## src/rtl/div_if.sv

```systemverilog
// Request/response bundle between the execute stage and the multi-cycle divider.
// DIV_BYZERO_FLAG_EN adds the byzero_o response flag.
interface div_if #(
  parameter int DATA_W = 16
);
  logic                  signed_div_i;
  logic [DATA_W-1:0]     opdata1_i;
  logic [DATA_W-1:0]     opdata2_i;
  logic                  start_i;
  logic                  annul_i;
  logic [2*DATA_W-1:0]   result_o;
  logic                  ready_o;
`ifdef DIV_BYZERO_FLAG_EN
  logic                  byzero_o;

  modport master (
    output signed_div_i, opdata1_i, opdata2_i, start_i, annul_i,
    input  result_o, ready_o, byzero_o
  );
  modport slave (
    input  signed_div_i, opdata1_i, opdata2_i, start_i, annul_i,
    output result_o, ready_o, byzero_o
  );
`else
  modport master (
    output signed_div_i, opdata1_i, opdata2_i, start_i, annul_i,
    input  result_o, ready_o
  );
  modport slave (
    input  signed_div_i, opdata1_i, opdata2_i, start_i, annul_i,
    output result_o, ready_o
  );
`endif
endinterface

```

## src/rtl/div.sv

```systemverilog
// Multi-cycle signed/unsigned restoring divider, one quotient bit per cycle.
// Result is {remainder, quotient}. DIV_BYZERO_FLAG_EN enables the byzero_o flag.
module div #(
  parameter int DATA_W = 16
) (
  input  logic  clk,
  input  logic  rst,
  div_if.slave  bus
);
  localparam int CNT_W = $clog2(DATA_W + 1);

  typedef enum logic [1:0] {FREE, BYZERO, ON, END} state_e;

  state_e                state_q;
  logic [CNT_W-1:0]      cnt_q;
  logic [DATA_W-1:0]     dvd_q;
  logic [DATA_W-1:0]     dvs_q;
  logic [DATA_W-1:0]     rem_q;
  logic                  qneg_q;
  logic                  rneg_q;
  logic [2*DATA_W-1:0]   result_q;
  logic                  ready_q;
  logic                  byzero_q;

  logic [DATA_W:0]       upper_d;
  logic [DATA_W:0]       trial_d;
  logic [DATA_W-1:0]     rem_d;
  logic [DATA_W-1:0]     dvd_d;
  logic                  abort_d;

  // Magnitude of a possibly two's-complement operand; the most negative value
  // maps onto itself, which is the correct unsigned magnitude.
  function automatic logic [DATA_W-1:0] mag(input logic signed [DATA_W-1:0] x,
                                           input logic is_signed);
    return (is_signed && x[DATA_W-1]) ? DATA_W'(-x) : DATA_W'(x);
  endfunction

  function automatic logic [DATA_W-1:0] neg_if(input logic [DATA_W-1:0] x,
                                              input logic negate);
    logic signed [DATA_W-1:0] xs;
    xs = x;
    return negate ? DATA_W'(-xs) : x;
  endfunction

  // One restoring step: shift {rem, dvd} left, trial-subtract the divisor from
  // the top DATA_W+1 bits, and shift the quotient bit into dvd's LSB.
  assign upper_d = {rem_q, dvd_q[DATA_W-1]};
  assign trial_d = upper_d - {1'b0, dvs_q};
  assign rem_d   = trial_d[DATA_W] ? upper_d[DATA_W-1:0] : trial_d[DATA_W-1:0];
  assign dvd_d   = {dvd_q[DATA_W-2:0], ~trial_d[DATA_W]};
  assign abort_d = bus.annul_i || !bus.start_i;

  always_ff @(posedge clk or posedge rst) begin
    if (rst) begin
      state_q  <= FREE;
      cnt_q    <= '0;
      dvd_q    <= '0;
      dvs_q    <= '0;
      rem_q    <= '0;
      qneg_q   <= 1'b0;
      rneg_q   <= 1'b0;
      result_q <= '0;
      ready_q  <= 1'b0;
      byzero_q <= 1'b0;
    end else begin
      case (state_q)
        FREE: begin
          ready_q  <= 1'b0;
          result_q <= '0;
          byzero_q <= 1'b0;
          if (bus.start_i && !bus.annul_i) begin
            if (bus.opdata2_i == '0) begin
              state_q <= BYZERO;
            end else begin
              dvd_q   <= mag(bus.opdata1_i, bus.signed_div_i);
              dvs_q   <= mag(bus.opdata2_i, bus.signed_div_i);
              rem_q   <= '0;
              cnt_q   <= '0;
              qneg_q  <= bus.signed_div_i &&
                         (bus.opdata1_i[DATA_W-1] ^ bus.opdata2_i[DATA_W-1]);
              rneg_q  <= bus.signed_div_i && bus.opdata1_i[DATA_W-1];
              state_q <= ON;
            end
          end
        end
        BYZERO: begin
          result_q <= '0;
          if (abort_d) begin
            ready_q <= 1'b0;
            state_q <= FREE;
          end else begin
            ready_q  <= 1'b1;
            byzero_q <= 1'b1;
            state_q  <= END;
          end
        end
        ON: begin
          if (abort_d) begin
            ready_q  <= 1'b0;
            result_q <= '0;
            state_q  <= FREE;
          end else if (cnt_q != CNT_W'(DATA_W)) begin
            rem_q <= rem_d;
            dvd_q <= dvd_d;
            cnt_q <= cnt_q + 1'b1;
          end else begin
            result_q <= {neg_if(rem_q, rneg_q), neg_if(dvd_q, qneg_q)};
            ready_q  <= 1'b1;
            state_q  <= END;
          end
        end
        END: begin
          if (abort_d) begin
            ready_q  <= 1'b0;
            result_q <= '0;
            byzero_q <= 1'b0;
            state_q  <= FREE;
          end
        end
        default: state_q <= FREE;
      endcase
    end
  end

  assign bus.result_o = result_q;
  assign bus.ready_o  = ready_q;
`ifdef DIV_BYZERO_FLAG_EN
  assign bus.byzero_o = byzero_q;
`else
  logic unused_byzero;
  assign unused_byzero = byzero_q;
`endif

endmodule

```

## src/flat_wrapper.sv

```systemverilog
// flat-port wrapper written by rule: the top's interface ports become plain ports
module div_flat 
#(
  parameter int DATA_W = 16
)
  (clk, rst, bus_signed_div_i, bus_opdata1_i, bus_opdata2_i, bus_start_i, bus_annul_i, bus_result_o, bus_ready_o);
  div_if #(.DATA_W(DATA_W)) bus_i ();
  input  logic clk;
  input  logic rst;
  input wire logic [$bits(bus_i.signed_div_i)-1:0] bus_signed_div_i;
  input wire logic [$bits(bus_i.opdata1_i)-1:0] bus_opdata1_i;
  input wire logic [$bits(bus_i.opdata2_i)-1:0] bus_opdata2_i;
  input wire logic [$bits(bus_i.start_i)-1:0] bus_start_i;
  input wire logic [$bits(bus_i.annul_i)-1:0] bus_annul_i;
  output wire logic [$bits(bus_i.result_o)-1:0] bus_result_o;
  output wire logic [$bits(bus_i.ready_o)-1:0] bus_ready_o;
  assign bus_i.signed_div_i = bus_signed_div_i;
  assign bus_i.opdata1_i = bus_opdata1_i;
  assign bus_i.opdata2_i = bus_opdata2_i;
  assign bus_i.start_i = bus_start_i;
  assign bus_i.annul_i = bus_annul_i;
  assign bus_result_o = bus_i.result_o;
  assign bus_ready_o = bus_i.ready_o;
  div #(.DATA_W(DATA_W)) u_core (.clk(clk), .rst(rst), .bus(bus_i));
endmodule
```

## config.mk

```make
export PLATFORM = asap7
export DESIGN_NAME = div_flat
export DESIGN_NICKNAME = d
export VERILOG_FILES = /design/src/rtl/div_if.sv /design/src/rtl/div.sv /design/src/flat_wrapper.sv
export SDC_FILE = /design/constraint.sdc
export NUM_CORES = 1
export LEC_CHECK = 0
export BUFFER_PORTS_ARGS = -buffer_cell BUFx4_ASAP7_75t_R
export CORE_MARGIN = 2
export CORE_UTILIZATION = 55
export CORNER = TC
export CTS_BUF_LIST = BUFx8_ASAP7_75t_R
export CTS_CLUSTER_SIZE = 14
export DETAILED_ROUTE_END_ITERATION = 12
export PLACE_DENSITY = 0.79
export SYNTH_ARGS = -nofsm -noshare
export SYNTH_HDL_FRONTEND = slang
export SYNTH_SLANG_ARGS = --single-unit
```

## constraint.sdc

```tcl
# times in ps, capacitances in fF
create_clock -name clk -period 410 [get_ports clk]
set_input_delay 41 -clock clk [delete_from_list [all_inputs] [get_ports clk]]
set_output_delay 41 -clock clk [all_outputs]
set_load 2 [all_outputs]
```

==> metrics.txt, run 1 <==
# TYPE chip_impl_metric gauge
chip_impl_info{name="outcome",value="finished, violations left"} 1
chip_impl_info{name="failing_checks",value="setup timing"} 1
chip_impl_metric{name="fin_total_pwr",unit="µW"} 705
chip_impl_metric{name="die_w",unit="µm"} 17.1
chip_impl_metric{name="ir_drop",unit="V"} 0.00213
chip_impl_metric{name="synth_fa_ha_area_frac",unit=""} 0.00635
chip_impl_metric{name="fp.dieArea",unit="µm²"} 292
chip_impl_metric{name="first_pass_grt_wire_length",unit="µm"} 3180
chip_impl_metric{name="critical_path_required",unit="ps"} 459
chip_impl_metric{name="hold-worst-slack",unit="ps"} 22.6
chip_impl_metric{name="synth_compound_gate_area_share",unit=""} 0.254
chip_impl_metric{name="power.density_cell_area",unit="nW/µm²"} 6160
chip_impl_info{name="grt_setup_unrepaired",value="true"} 1
chip_impl_metric{name="numClockSinks",unit=""} 90
chip_impl_metric{name="period_minus_slack",unit="ps"} 411
chip_impl_metric{name="finish.net_count",unit=""} 924
chip_impl_info{name="synth.area.top_cells",value="DFFASRHQNx1_ASAP7_75t_R (36%), XNOR2x2_ASAP7_75t_R (12%), NAND2x1_ASAP7_75t_R (5.2%)"} 1
chip_impl_metric{name="synth_seq_cells",unit=""} 90
chip_impl_info{name="criticalPathCategory",value="reg -> reg"} 1
chip_impl_metric{name="synth.yosys.warnings",unit=""} 1
chip_impl_metric{name="maxClockFrequency",unit="MHz"} 2440
chip_impl_metric{name="first_pass_iters",unit=""} 4
chip_impl_info{name="startpoint_of_the_most_critical_register_to_register_path",value="u_core.dvs_q[0]"} 1
chip_impl_metric{name="internal_power",unit="µW"} 456
chip_impl_metric{name="yosys.cell_types.count",unit=""} 32
chip_impl_metric{name="cts_buffers",unit=""} 9
chip_impl_metric{name="report.final.slew_viol_count",unit=""} 0
chip_impl_metric{name="hold_viol_final",unit=""} 0
chip_impl_metric{name="m4_length",unit="µm"} 236
chip_impl_metric{name="critical_path.max_fanout",unit=""} 5
chip_impl_metric{name="share_clk_of_total_power",unit=""} 0.242
chip_impl_metric{name="postCtsHoldBufs",unit=""} 0
chip_impl_metric{name="worst_ep_arrival_time",unit="ps"} 459
chip_impl_metric{name="layout.filler_cells",unit=""} 870
chip_impl_metric{name="area_growth_syn_to_layout",unit="%"} 21.6
chip_impl_metric{name="post_synth_xor_area_fraction",unit=""} 0.143
chip_impl_metric{name="htree_levels",unit=""} 3
chip_impl_metric{name="dr.first_iter.drc_count",unit=""} 243
chip_impl_metric{name="multi_input_comb_area",unit="µm²"} 54.3
chip_impl_info{name="min_path_type",value="in -> async"} 1
chip_impl_metric{name="detail_route.wirelength.m2",unit="µm"} 712
chip_impl_info{name="clk_root_buffer_cell",value="BUFx8_ASAP7_75t_R"} 1
chip_impl_metric{name="maximum_number_of_pins_on_one_net_before_global_route_repair",unit=""} 52
chip_impl_metric{name="drt_wl_total",unit="µm"} 1960
chip_impl_info{name="synth.top_cells.by_count",value="DFFASRHQNx1_ASAP7_75t_R (90), INVx1_ASAP7_75t_R (78), XNOR2x2_ASAP7_75t_R (68), NAND2x1_ASAP7_75t_R (56), OA21x2_ASAP7_75t_R (48)"} 1
chip_impl_info{name="yosys.cell_count.top_type",value="DFFASRHQNx1_ASAP7_75t_R"} 1
chip_impl_metric{name="insertion_delay_of_the_later_clocked_pin_in_the_worst_skew_pair",unit="ps"} 55
chip_impl_metric{name="timing.clock.skew",unit="ps"} 3.50
chip_impl_metric{name="p_sw",unit="µW"} 249
chip_impl_metric{name="start_util",unit=""} 0.570
chip_impl_metric{name="slew-limit-headroom",unit=""} 0.496
chip_impl_metric{name="grt-ovfl-total",unit=""} 0
chip_impl_metric{name="route.detailed.wl_per_inst",unit="µm"} 1.99
chip_impl_metric{name="seqPwrFrac",unit=""} 0.367
chip_impl_metric{name="ys_seq_area_frac",unit=""} 0.363
chip_impl_metric{name="grt_use_total",unit=""} 0.0829
chip_impl_metric{name="final.setup.worst_slack",unit="ps"} -0.519
chip_impl_metric{name="placement.io_buffers",unit=""} 69
chip_impl_metric{name="worst_r2r_path_depth",unit=""} 13
chip_impl_metric{name="post_drt_via_cell_ratio",unit=""} 7.17
chip_impl_metric{name="clkTransAtPathRegs",unit="ps"} 17
chip_impl_metric{name="drv_cap",unit=""} 0
chip_impl_info{name="crit_path_start_kind",value="flop"} 1
chip_impl_info{name="tritoncts_clock_tree",value="done"} 1
chip_impl_metric{name="final_min_period_over_clock_period",unit=""} 1.00
chip_impl_metric{name="route.antenna.remaining_nets",unit=""} 0
chip_impl_metric{name="diodes",unit=""} 0
chip_impl_info{name="ys_dominant_reg_cell",value="DFFASRHQNx1_ASAP7_75t_R"} 1
chip_impl_metric{name="cts_max_path_buffers",unit=""} 2
chip_impl_info{name="worstSetupEndpointType",value="flop"} 1
chip_impl_metric{name="swShare",unit=""} 0.353
chip_impl_metric{name="p_leak",unit="nW"} 95.9
chip_impl_metric{name="synthArstFlopShare",unit=""} 1.00
chip_impl_metric{name="core_area",unit="µm²"} 165
chip_impl_metric{name="timing.reg2reg.setup_slack",unit="ps"} -0.5
chip_impl_metric{name="gp_congestion",unit=""} 0.614
chip_impl_metric{name="finalSetupViolations",unit=""} 1
chip_impl_metric{name="portion_of_synthesized_cell_area_occupied_by_the_leading_cell_type",unit=""} 0.363
chip_impl_metric{name="mean_instance_size_in_the_synthesized_netlist",unit="µm²"} 0.139
chip_impl_metric{name="simple_gate_share_of_the_synthesized_area",unit=""} 0.172
chip_impl_metric{name="ios",unit=""} 70
chip_impl_metric{name="drive_gt1_frac",unit=""} 0.400
chip_impl_metric{name="via_count",unit=""} 7043
chip_impl_metric{name="grt_pass1_vias",unit=""} 6573
chip_impl_info{name="yosys.area.top_type",value="DFFASRHQNx1_ASAP7_75t_R"} 1
chip_impl_metric{name="mapped_cells",unit=""} 677
chip_impl_metric{name="dpl.hpwl",unit="µm"} 1600
chip_impl_metric{name="ff_latch_area",unit="µm²"} 34.1
chip_impl_metric{name="die_h",unit="µm"} 17.1
chip_impl_metric{name="share_comb_of_total_power",unit=""} 0.391
chip_impl_info{name="synth_comb_area_leader",value="compound AO/OA/AOI/OAI gates"} 1
chip_impl_metric{name="max_slew.worst_pin.slew",unit="ps"} 161
chip_impl_metric{name="drc_errors_left",unit=""} 0
chip_impl_info{name="critical_path.reg2reg.endpoint",value="u_core.rem_q[4]"} 1
chip_impl_metric{name="fp-row-count",unit=""} 47
chip_impl_metric{name="detailroute.wirelength.m3",unit="µm"} 972
chip_impl_metric{name="synthesis.area",unit="µm²"} 94.1
## stage by stage
step                setup slack, ps  cell area [µm²]  std cells  setup TNS (ps)  utilization
CTS                           0.773              114        980               0        0.692
finish                       -0.519              114        982          -0.519        0.693
global route                  -12.4              114        982           -85.2        0.693
floorplan                     -2.06             98.1        766           -24.1            -
detailed placement            -19.3              112        966            -466        0.679
global placement              -14.8              112        966            -300        0.679
## state kept, by name, indices dropped and copies added, names as in the netlist
register and flops:
u_core.rem_q 16, u_core.bus.ready_o 1, u_core.dvs_q 16, u_core.state_q 2, u_core.bus.result_o 32, u_core.dvd_q 16
u_core.qneg_q 1, u_core.cnt_q 5, u_core.rneg_q 1
## layout by cell type, fill, tap and decap left out, types with 2 or more instances in the layout
cell and count:
BUFx4_ASAP7_75t_R 69, OAI21x1_ASAP7_75t_R 16, AO32x1_ASAP7_75t_R 6, TIEHIx1_ASAP7_75t_R 90, OA31x2_ASAP7_75t_R 4, OAI22x1_ASAP7_75t_R 30, BUFx3_ASAP7_75t_R 62, BUFx8_ASAP7_75t_R 10
OR3x1_ASAP7_75t_R 23, OA21x2_ASAP7_75t_R 48, AO221x1_ASAP7_75t_R 2, OA211x2_ASAP7_75t_R 21, XOR2x2_ASAP7_75t_R 16, OR4x1_ASAP7_75t_R 8, AND5x1_ASAP7_75t_R 4, AO21x1_ASAP7_75t_R 46
AOI21x1_ASAP7_75t_R 16, OR2x2_ASAP7_75t_R 9, AND3x1_ASAP7_75t_R 30, AO22x1_ASAP7_75t_R 16, NAND2x1_ASAP7_75t_R 55, INVx1_ASAP7_75t_R 77, NOR2x1_ASAP7_75t_R 11, OR5x1_ASAP7_75t_R 3
AND2x2_ASAP7_75t_R 27, XNOR2x2_ASAP7_75t_R 68, DFFASRHQNx1_ASAP7_75t_R 90, BUFx6f_ASAP7_75t_R 10, MAJx2_ASAP7_75t_R 3, AND4x1_ASAP7_75t_R 7, INVx3_ASAP7_75t_R 2
## routing by layer
layer  vias to the layer above  global-route usage  part of all wire
M7                           -                   0                 0
M6                           0                   0                 0
M5                           0              0.0187             0.019
M4                          49              0.0261              0.12
M3                         433               0.169              0.50
M2                        3905               0.188              0.36
M1                        2656                   -                 -
## area by class of cell
type,instances,share of cell area
Clock inverter,3,0.00191
Sequential cell,90,0.298
Multi-Input combinational cell,476,0.474
Tap cell,94,0.0240
Clock buffer,10,0.0153
Tie cell,90,0.0344
Inverter,78,0.0301
Timing Repair Buffer,141,0.122
## worst max path at each step
stage | end | slack, ps | startpoint
finish | u_core.rem_q[4] | -0.5 | u_core.dvs_q[0]
global route | u_core.rem_q[4] | -12 | u_core.dvs_q[0]
CTS | u_core.rem_q[4] | 0.8 | u_core.dvs_q[0]
detailed placement | u_core.dvd_q[5] | -19 | bus_opdata2_i[3]
global placement | u_core.dvd_q[13] | -15 | bus_opdata2_i[3]
floorplan | u_core.dvs_q[10] | -2 | bus_opdata2_i[4]
## power by group through the flow
stage,clock network (mW),registers [mW],logic (mW)
finish,0.171,0.258,0.276
global route,0.180,0.260,0.287
CTS,0.172,0.258,0.273
detailed placement,0,0.262,0.273
global placement,0,0.260,0.268
floorplan,0,0.258,0.217
## cell families after synthesis
kind of cell | Yosys count
AOI/OAI and AO/OA | 208
xor gates and xnor gates | 84
adders and majority gates | 4
buffers and inverters | 110
DFF | 90
other | 1
and+or+nand+nor | 180
## critical path, cell delays in order (launching register included)
cell                     delay (ps)
DFFASRHQNx1_ASAP7_75t_R          56
INVx1_ASAP7_75t_R                14
AND2x2_ASAP7_75t_R               24
FAx1_ASAP7_75t_R                 23
AO21x1_ASAP7_75t_R               30
AO221x1_ASAP7_75t_R              32
AND3x2_ASAP7_75t_R               25
OA211x2_ASAP7_75t_R              36
OAI21x1_ASAP7_75t_R              33
BUFx6f_ASAP7_75t_R               27
BUFx3_ASAP7_75t_R                18
AND3x1_ASAP7_75t_R               25
XNOR2x2_ASAP7_75t_R              35
AO22x1_ASAP7_75t_R               25
## timing repair
action	4_1_cts	5_1_grt
setup buffers	1	2
cloned	0	0
pin swaps	1	2
gates resized for setup	1	0
endpoints found under the setup margin	7	13
Note: power is estimated with default switching activity, not from simulation.
==> run 2, diff against run 1 <==
PLACE_DENSITY = 0.91   (was 0.79)
==> metrics.txt, run 2 (same netlist as run 1, synthesis figures left out) <==
# TYPE chip_impl_metric gauge
chip_impl_metric{name="htree_levels",unit=""} 3
chip_impl_metric{name="numPlacedInstances",unit=""} 954
chip_impl_metric{name="cts_buffers",unit=""} 9
chip_impl_metric{name="setup_tns",unit="ps"} -18.8
chip_impl_info{name="failing_checks",value="setup timing"} 1
chip_impl_metric{name="layout.filler_cells",unit=""} 835
chip_impl_metric{name="critical_path.max_fanout",unit=""} 7
chip_impl_metric{name="cts_max_path_buffers",unit=""} 2
chip_impl_metric{name="hold_viol_final",unit=""} 0
chip_impl_metric{name="p_sw",unit="µW"} 249
chip_impl_metric{name="period_minus_slack",unit="ps"} 413
chip_impl_metric{name="share_comb_of_total_power",unit=""} 0.377
chip_impl_metric{name="drt_wl_total",unit="µm"} 1870
chip_impl_metric{name="final.setup.worst_slack",unit="ps"} -3.38
chip_impl_metric{name="die_h",unit="µm"} 17.1
chip_impl_metric{name="seqPwrFrac",unit=""} 0.369
chip_impl_metric{name="area_growth_syn_to_layout",unit="%"} 20.9
chip_impl_metric{name="diodes",unit=""} 0
chip_impl_metric{name="finalSetupViolations",unit=""} 6
chip_impl_metric{name="finalNonFillerCells",unit=""} 976
chip_impl_info{name="tritoncts_clock_tree",value="done"} 1
chip_impl_metric{name="placed_cell_area",unit="µm²"} 111
chip_impl_info{name="commonest_non_fill_non_tap_cells_in_the_layout",value="DFFASRHQNx1_ASAP7_75t_R (90), TIEHIx1_ASAP7_75t_R (90), INVx1_ASAP7_75t_R (79), BUFx4_ASAP7_75t_R (69), XNOR2x2_ASAP7_75t_R (68)"} 1
chip_impl_metric{name="die_w",unit="µm"} 17.1
chip_impl_metric{name="m4_length",unit="µm"} 242
chip_impl_metric{name="timing.reg2reg.setup_slack",unit="ps"} -3
chip_impl_metric{name="drv_cap",unit=""} 0
chip_impl_metric{name="dr.first_iter.drc_count",unit=""} 160
chip_impl_metric{name="grt-ovfl-total",unit=""} 0
chip_impl_metric{name="start_util",unit=""} 0.570
chip_impl_metric{name="drc_errors_left",unit=""} 0
chip_impl_info{name="worstSetupEndpointType",value="flop"} 1
chip_impl_metric{name="grt_pass1_vias",unit=""} 6326
chip_impl_metric{name="final_min_period_over_clock_period",unit=""} 1.01
chip_impl_metric{name="internal_power",unit="µW"} 455
chip_impl_metric{name="drive_gt1_frac",unit=""} 0.396
chip_impl_metric{name="grt_use_total",unit=""} 0.0799
chip_impl_info{name="criticalPathCategory",value="reg -> reg"} 1
chip_impl_info{name="outcome",value="finished, violations left"} 1
chip_impl_metric{name="finish.net_count",unit=""} 915
chip_impl_metric{name="first_pass_iters",unit=""} 4
chip_impl_metric{name="layout.core_utilization",unit=""} 0.689
chip_impl_metric{name="detailroute.wirelength.m3",unit="µm"} 900
chip_impl_metric{name="report.final.slew_viol_count",unit=""} 0
chip_impl_metric{name="dpl.hpwl",unit="µm"} 1510
chip_impl_metric{name="final_cell_area",unit="µm²"} 114
chip_impl_metric{name="max_slew.worst_pin.slew",unit="ps"} 144
chip_impl_metric{name="detail_route.wirelength.m2",unit="µm"} 672
chip_impl_metric{name="power.density_cell_area",unit="nW/µm²"} 6190
chip_impl_info{name="min_path_type",value="in -> async"} 1
chip_impl_metric{name="fp-row-count",unit=""} 47
chip_impl_metric{name="swShare",unit=""} 0.354
chip_impl_metric{name="pre_cts_slack",unit="ps"} -23.9
chip_impl_metric{name="gp_congestion",unit=""} 0.604
chip_impl_metric{name="worst_ep_arrival_time",unit="ps"} 463
chip_impl_metric{name="route.detailed.wl_per_inst",unit="µm"} 1.91
chip_impl_info{name="clk_root_buffer_cell",value="BUFx8_ASAP7_75t_R"} 1
chip_impl_metric{name="first_pass_grt_wire_length",unit="µm"} 3060
chip_impl_metric{name="via_count",unit=""} 6916
chip_impl_metric{name="core_area",unit="µm²"} 165
chip_impl_metric{name="ios",unit=""} 70
chip_impl_metric{name="slew-limit-headroom",unit=""} 0.550
chip_impl_info{name="grt_setup_unrepaired",value="true"} 1
chip_impl_metric{name="timing.clock.skew",unit="ps"} 3.93
chip_impl_metric{name="post_drt_via_cell_ratio",unit=""} 7.09
chip_impl_metric{name="insertion_delay_of_the_later_clocked_pin_in_the_worst_skew_pair",unit="ps"} 56
chip_impl_metric{name="numClockSinks",unit=""} 90
chip_impl_metric{name="postCtsHoldBufs",unit=""} 0
chip_impl_metric{name="critical_path_required",unit="ps"} 460
chip_impl_metric{name="maximum_number_of_pins_on_one_net_before_global_route_repair",unit=""} 52
chip_impl_metric{name="clkTransAtPathRegs",unit="ps"} 17
chip_impl_info{name="crit_path_start_kind",value="flop"} 1
chip_impl_metric{name="route.antenna.remaining_nets",unit=""} 0
chip_impl_metric{name="maxClockFrequency",unit="MHz"} 2420
chip_impl_metric{name="largest_reg_flops",unit=""} 32
chip_impl_metric{name="share_clk_of_total_power",unit=""} 0.254
chip_impl_metric{name="fp.dieArea",unit="µm²"} 292
chip_impl_metric{name="placement.io_buffers",unit=""} 69
chip_impl_metric{name="ir_drop",unit="V"} 0.00244
chip_impl_metric{name="p_leak",unit="nW"} 95.1
## run 2: cell type report
type	instances	area (µm²)	area share
repair buffers	132	13.1	0.115
clock inverters	6	0.408	0.00359
multi-input cells	476	54.3	0.477
clock buffers	10	1.75	0.0154
inverters	78	3.44	0.0302
tie cells	90	3.94	0.0346
well taps	94	2.74	0.0241
flip-flops and latches	90	34.1	0.300
## run 2: per-stage QoR
| stage | hold WS [ps] | total power, mW |
|---|---|---|
| after global routing | 15.1 | 0.727 |
| after detailed placement | 57.3 | 0.525 |
| after floorplan | 51.1 | 0.476 |
| final | 12.3 | 0.704 |
| after global placement | 56.8 | 0.520 |
| after CTS | 15.3 | 0.701 |
## run 2: path summary, 6_finish.rpt
path,cells past startpoint,endpoint,start
min in group clk,2,u_core.dvs_q[15],bus_opdata2_i[15]
setup / recovery,12,u_core.rem_q[5],u_core.dvs_q[0]
max in group asynchronous,3,u_core.dvs_q[2],rst
hold reg to reg,1,u_core.bus.result_o[31],u_core.bus.result_o[31]
setup reg to reg,12,u_core.rem_q[5],u_core.dvs_q[0]
hold / removal,2,u_core.bus.result_o[7],rst
## run 2: what timing repair did
item,4_1_cts,5_1_grt
pin swaps,2,8
setup buffers,1,5
endpoints found under the setup margin,4,12
resized for setup,0,3
## run 2: power groups by stage
| stage | Sequential [mW] | Combinational [mW] | Clock, mW |
|---|---|---|---|
| finish | 0.260 | 0.266 | 0.179 |
| detailed placement | 0.263 | 0.262 | 0 |
| global placement | 0.263 | 0.258 | 0 |
| floorplan | 0.258 | 0.217 | 0 |
| global route | 0.262 | 0.277 | 0.188 |
| CTS | 0.259 | 0.263 | 0.179 |
## run 2: layer usage
metal | GRT usage | share of wire
M2 | 0.191 | 0.36
M3 | 0.157 | 0.48
M4 | 0.0180 | 0.13
M5 | 0.0234 | 0.028
M6 | 0 | 0
M7 | 0 | 0
## run 2: worst max-delay path, cell delays in order, from the launching register on
cell	delay, ps
DFFASRHQNx1_ASAP7_75t_R	57
INVx1_ASAP7_75t_R	17
AND2x2_ASAP7_75t_R	24
FAx1_ASAP7_75t_R	22
AO21x1_ASAP7_75t_R	31
AO221x1_ASAP7_75t_R	35
AND3x1_ASAP7_75t_R	24
OA211x2_ASAP7_75t_R	36
OAI21x1_ASAP7_75t_R	39
BUFx3_ASAP7_75t_R	34
AND3x1_ASAP7_75t_R	27
XNOR2x2_ASAP7_75t_R	35
AO22x2_ASAP7_75t_R	25
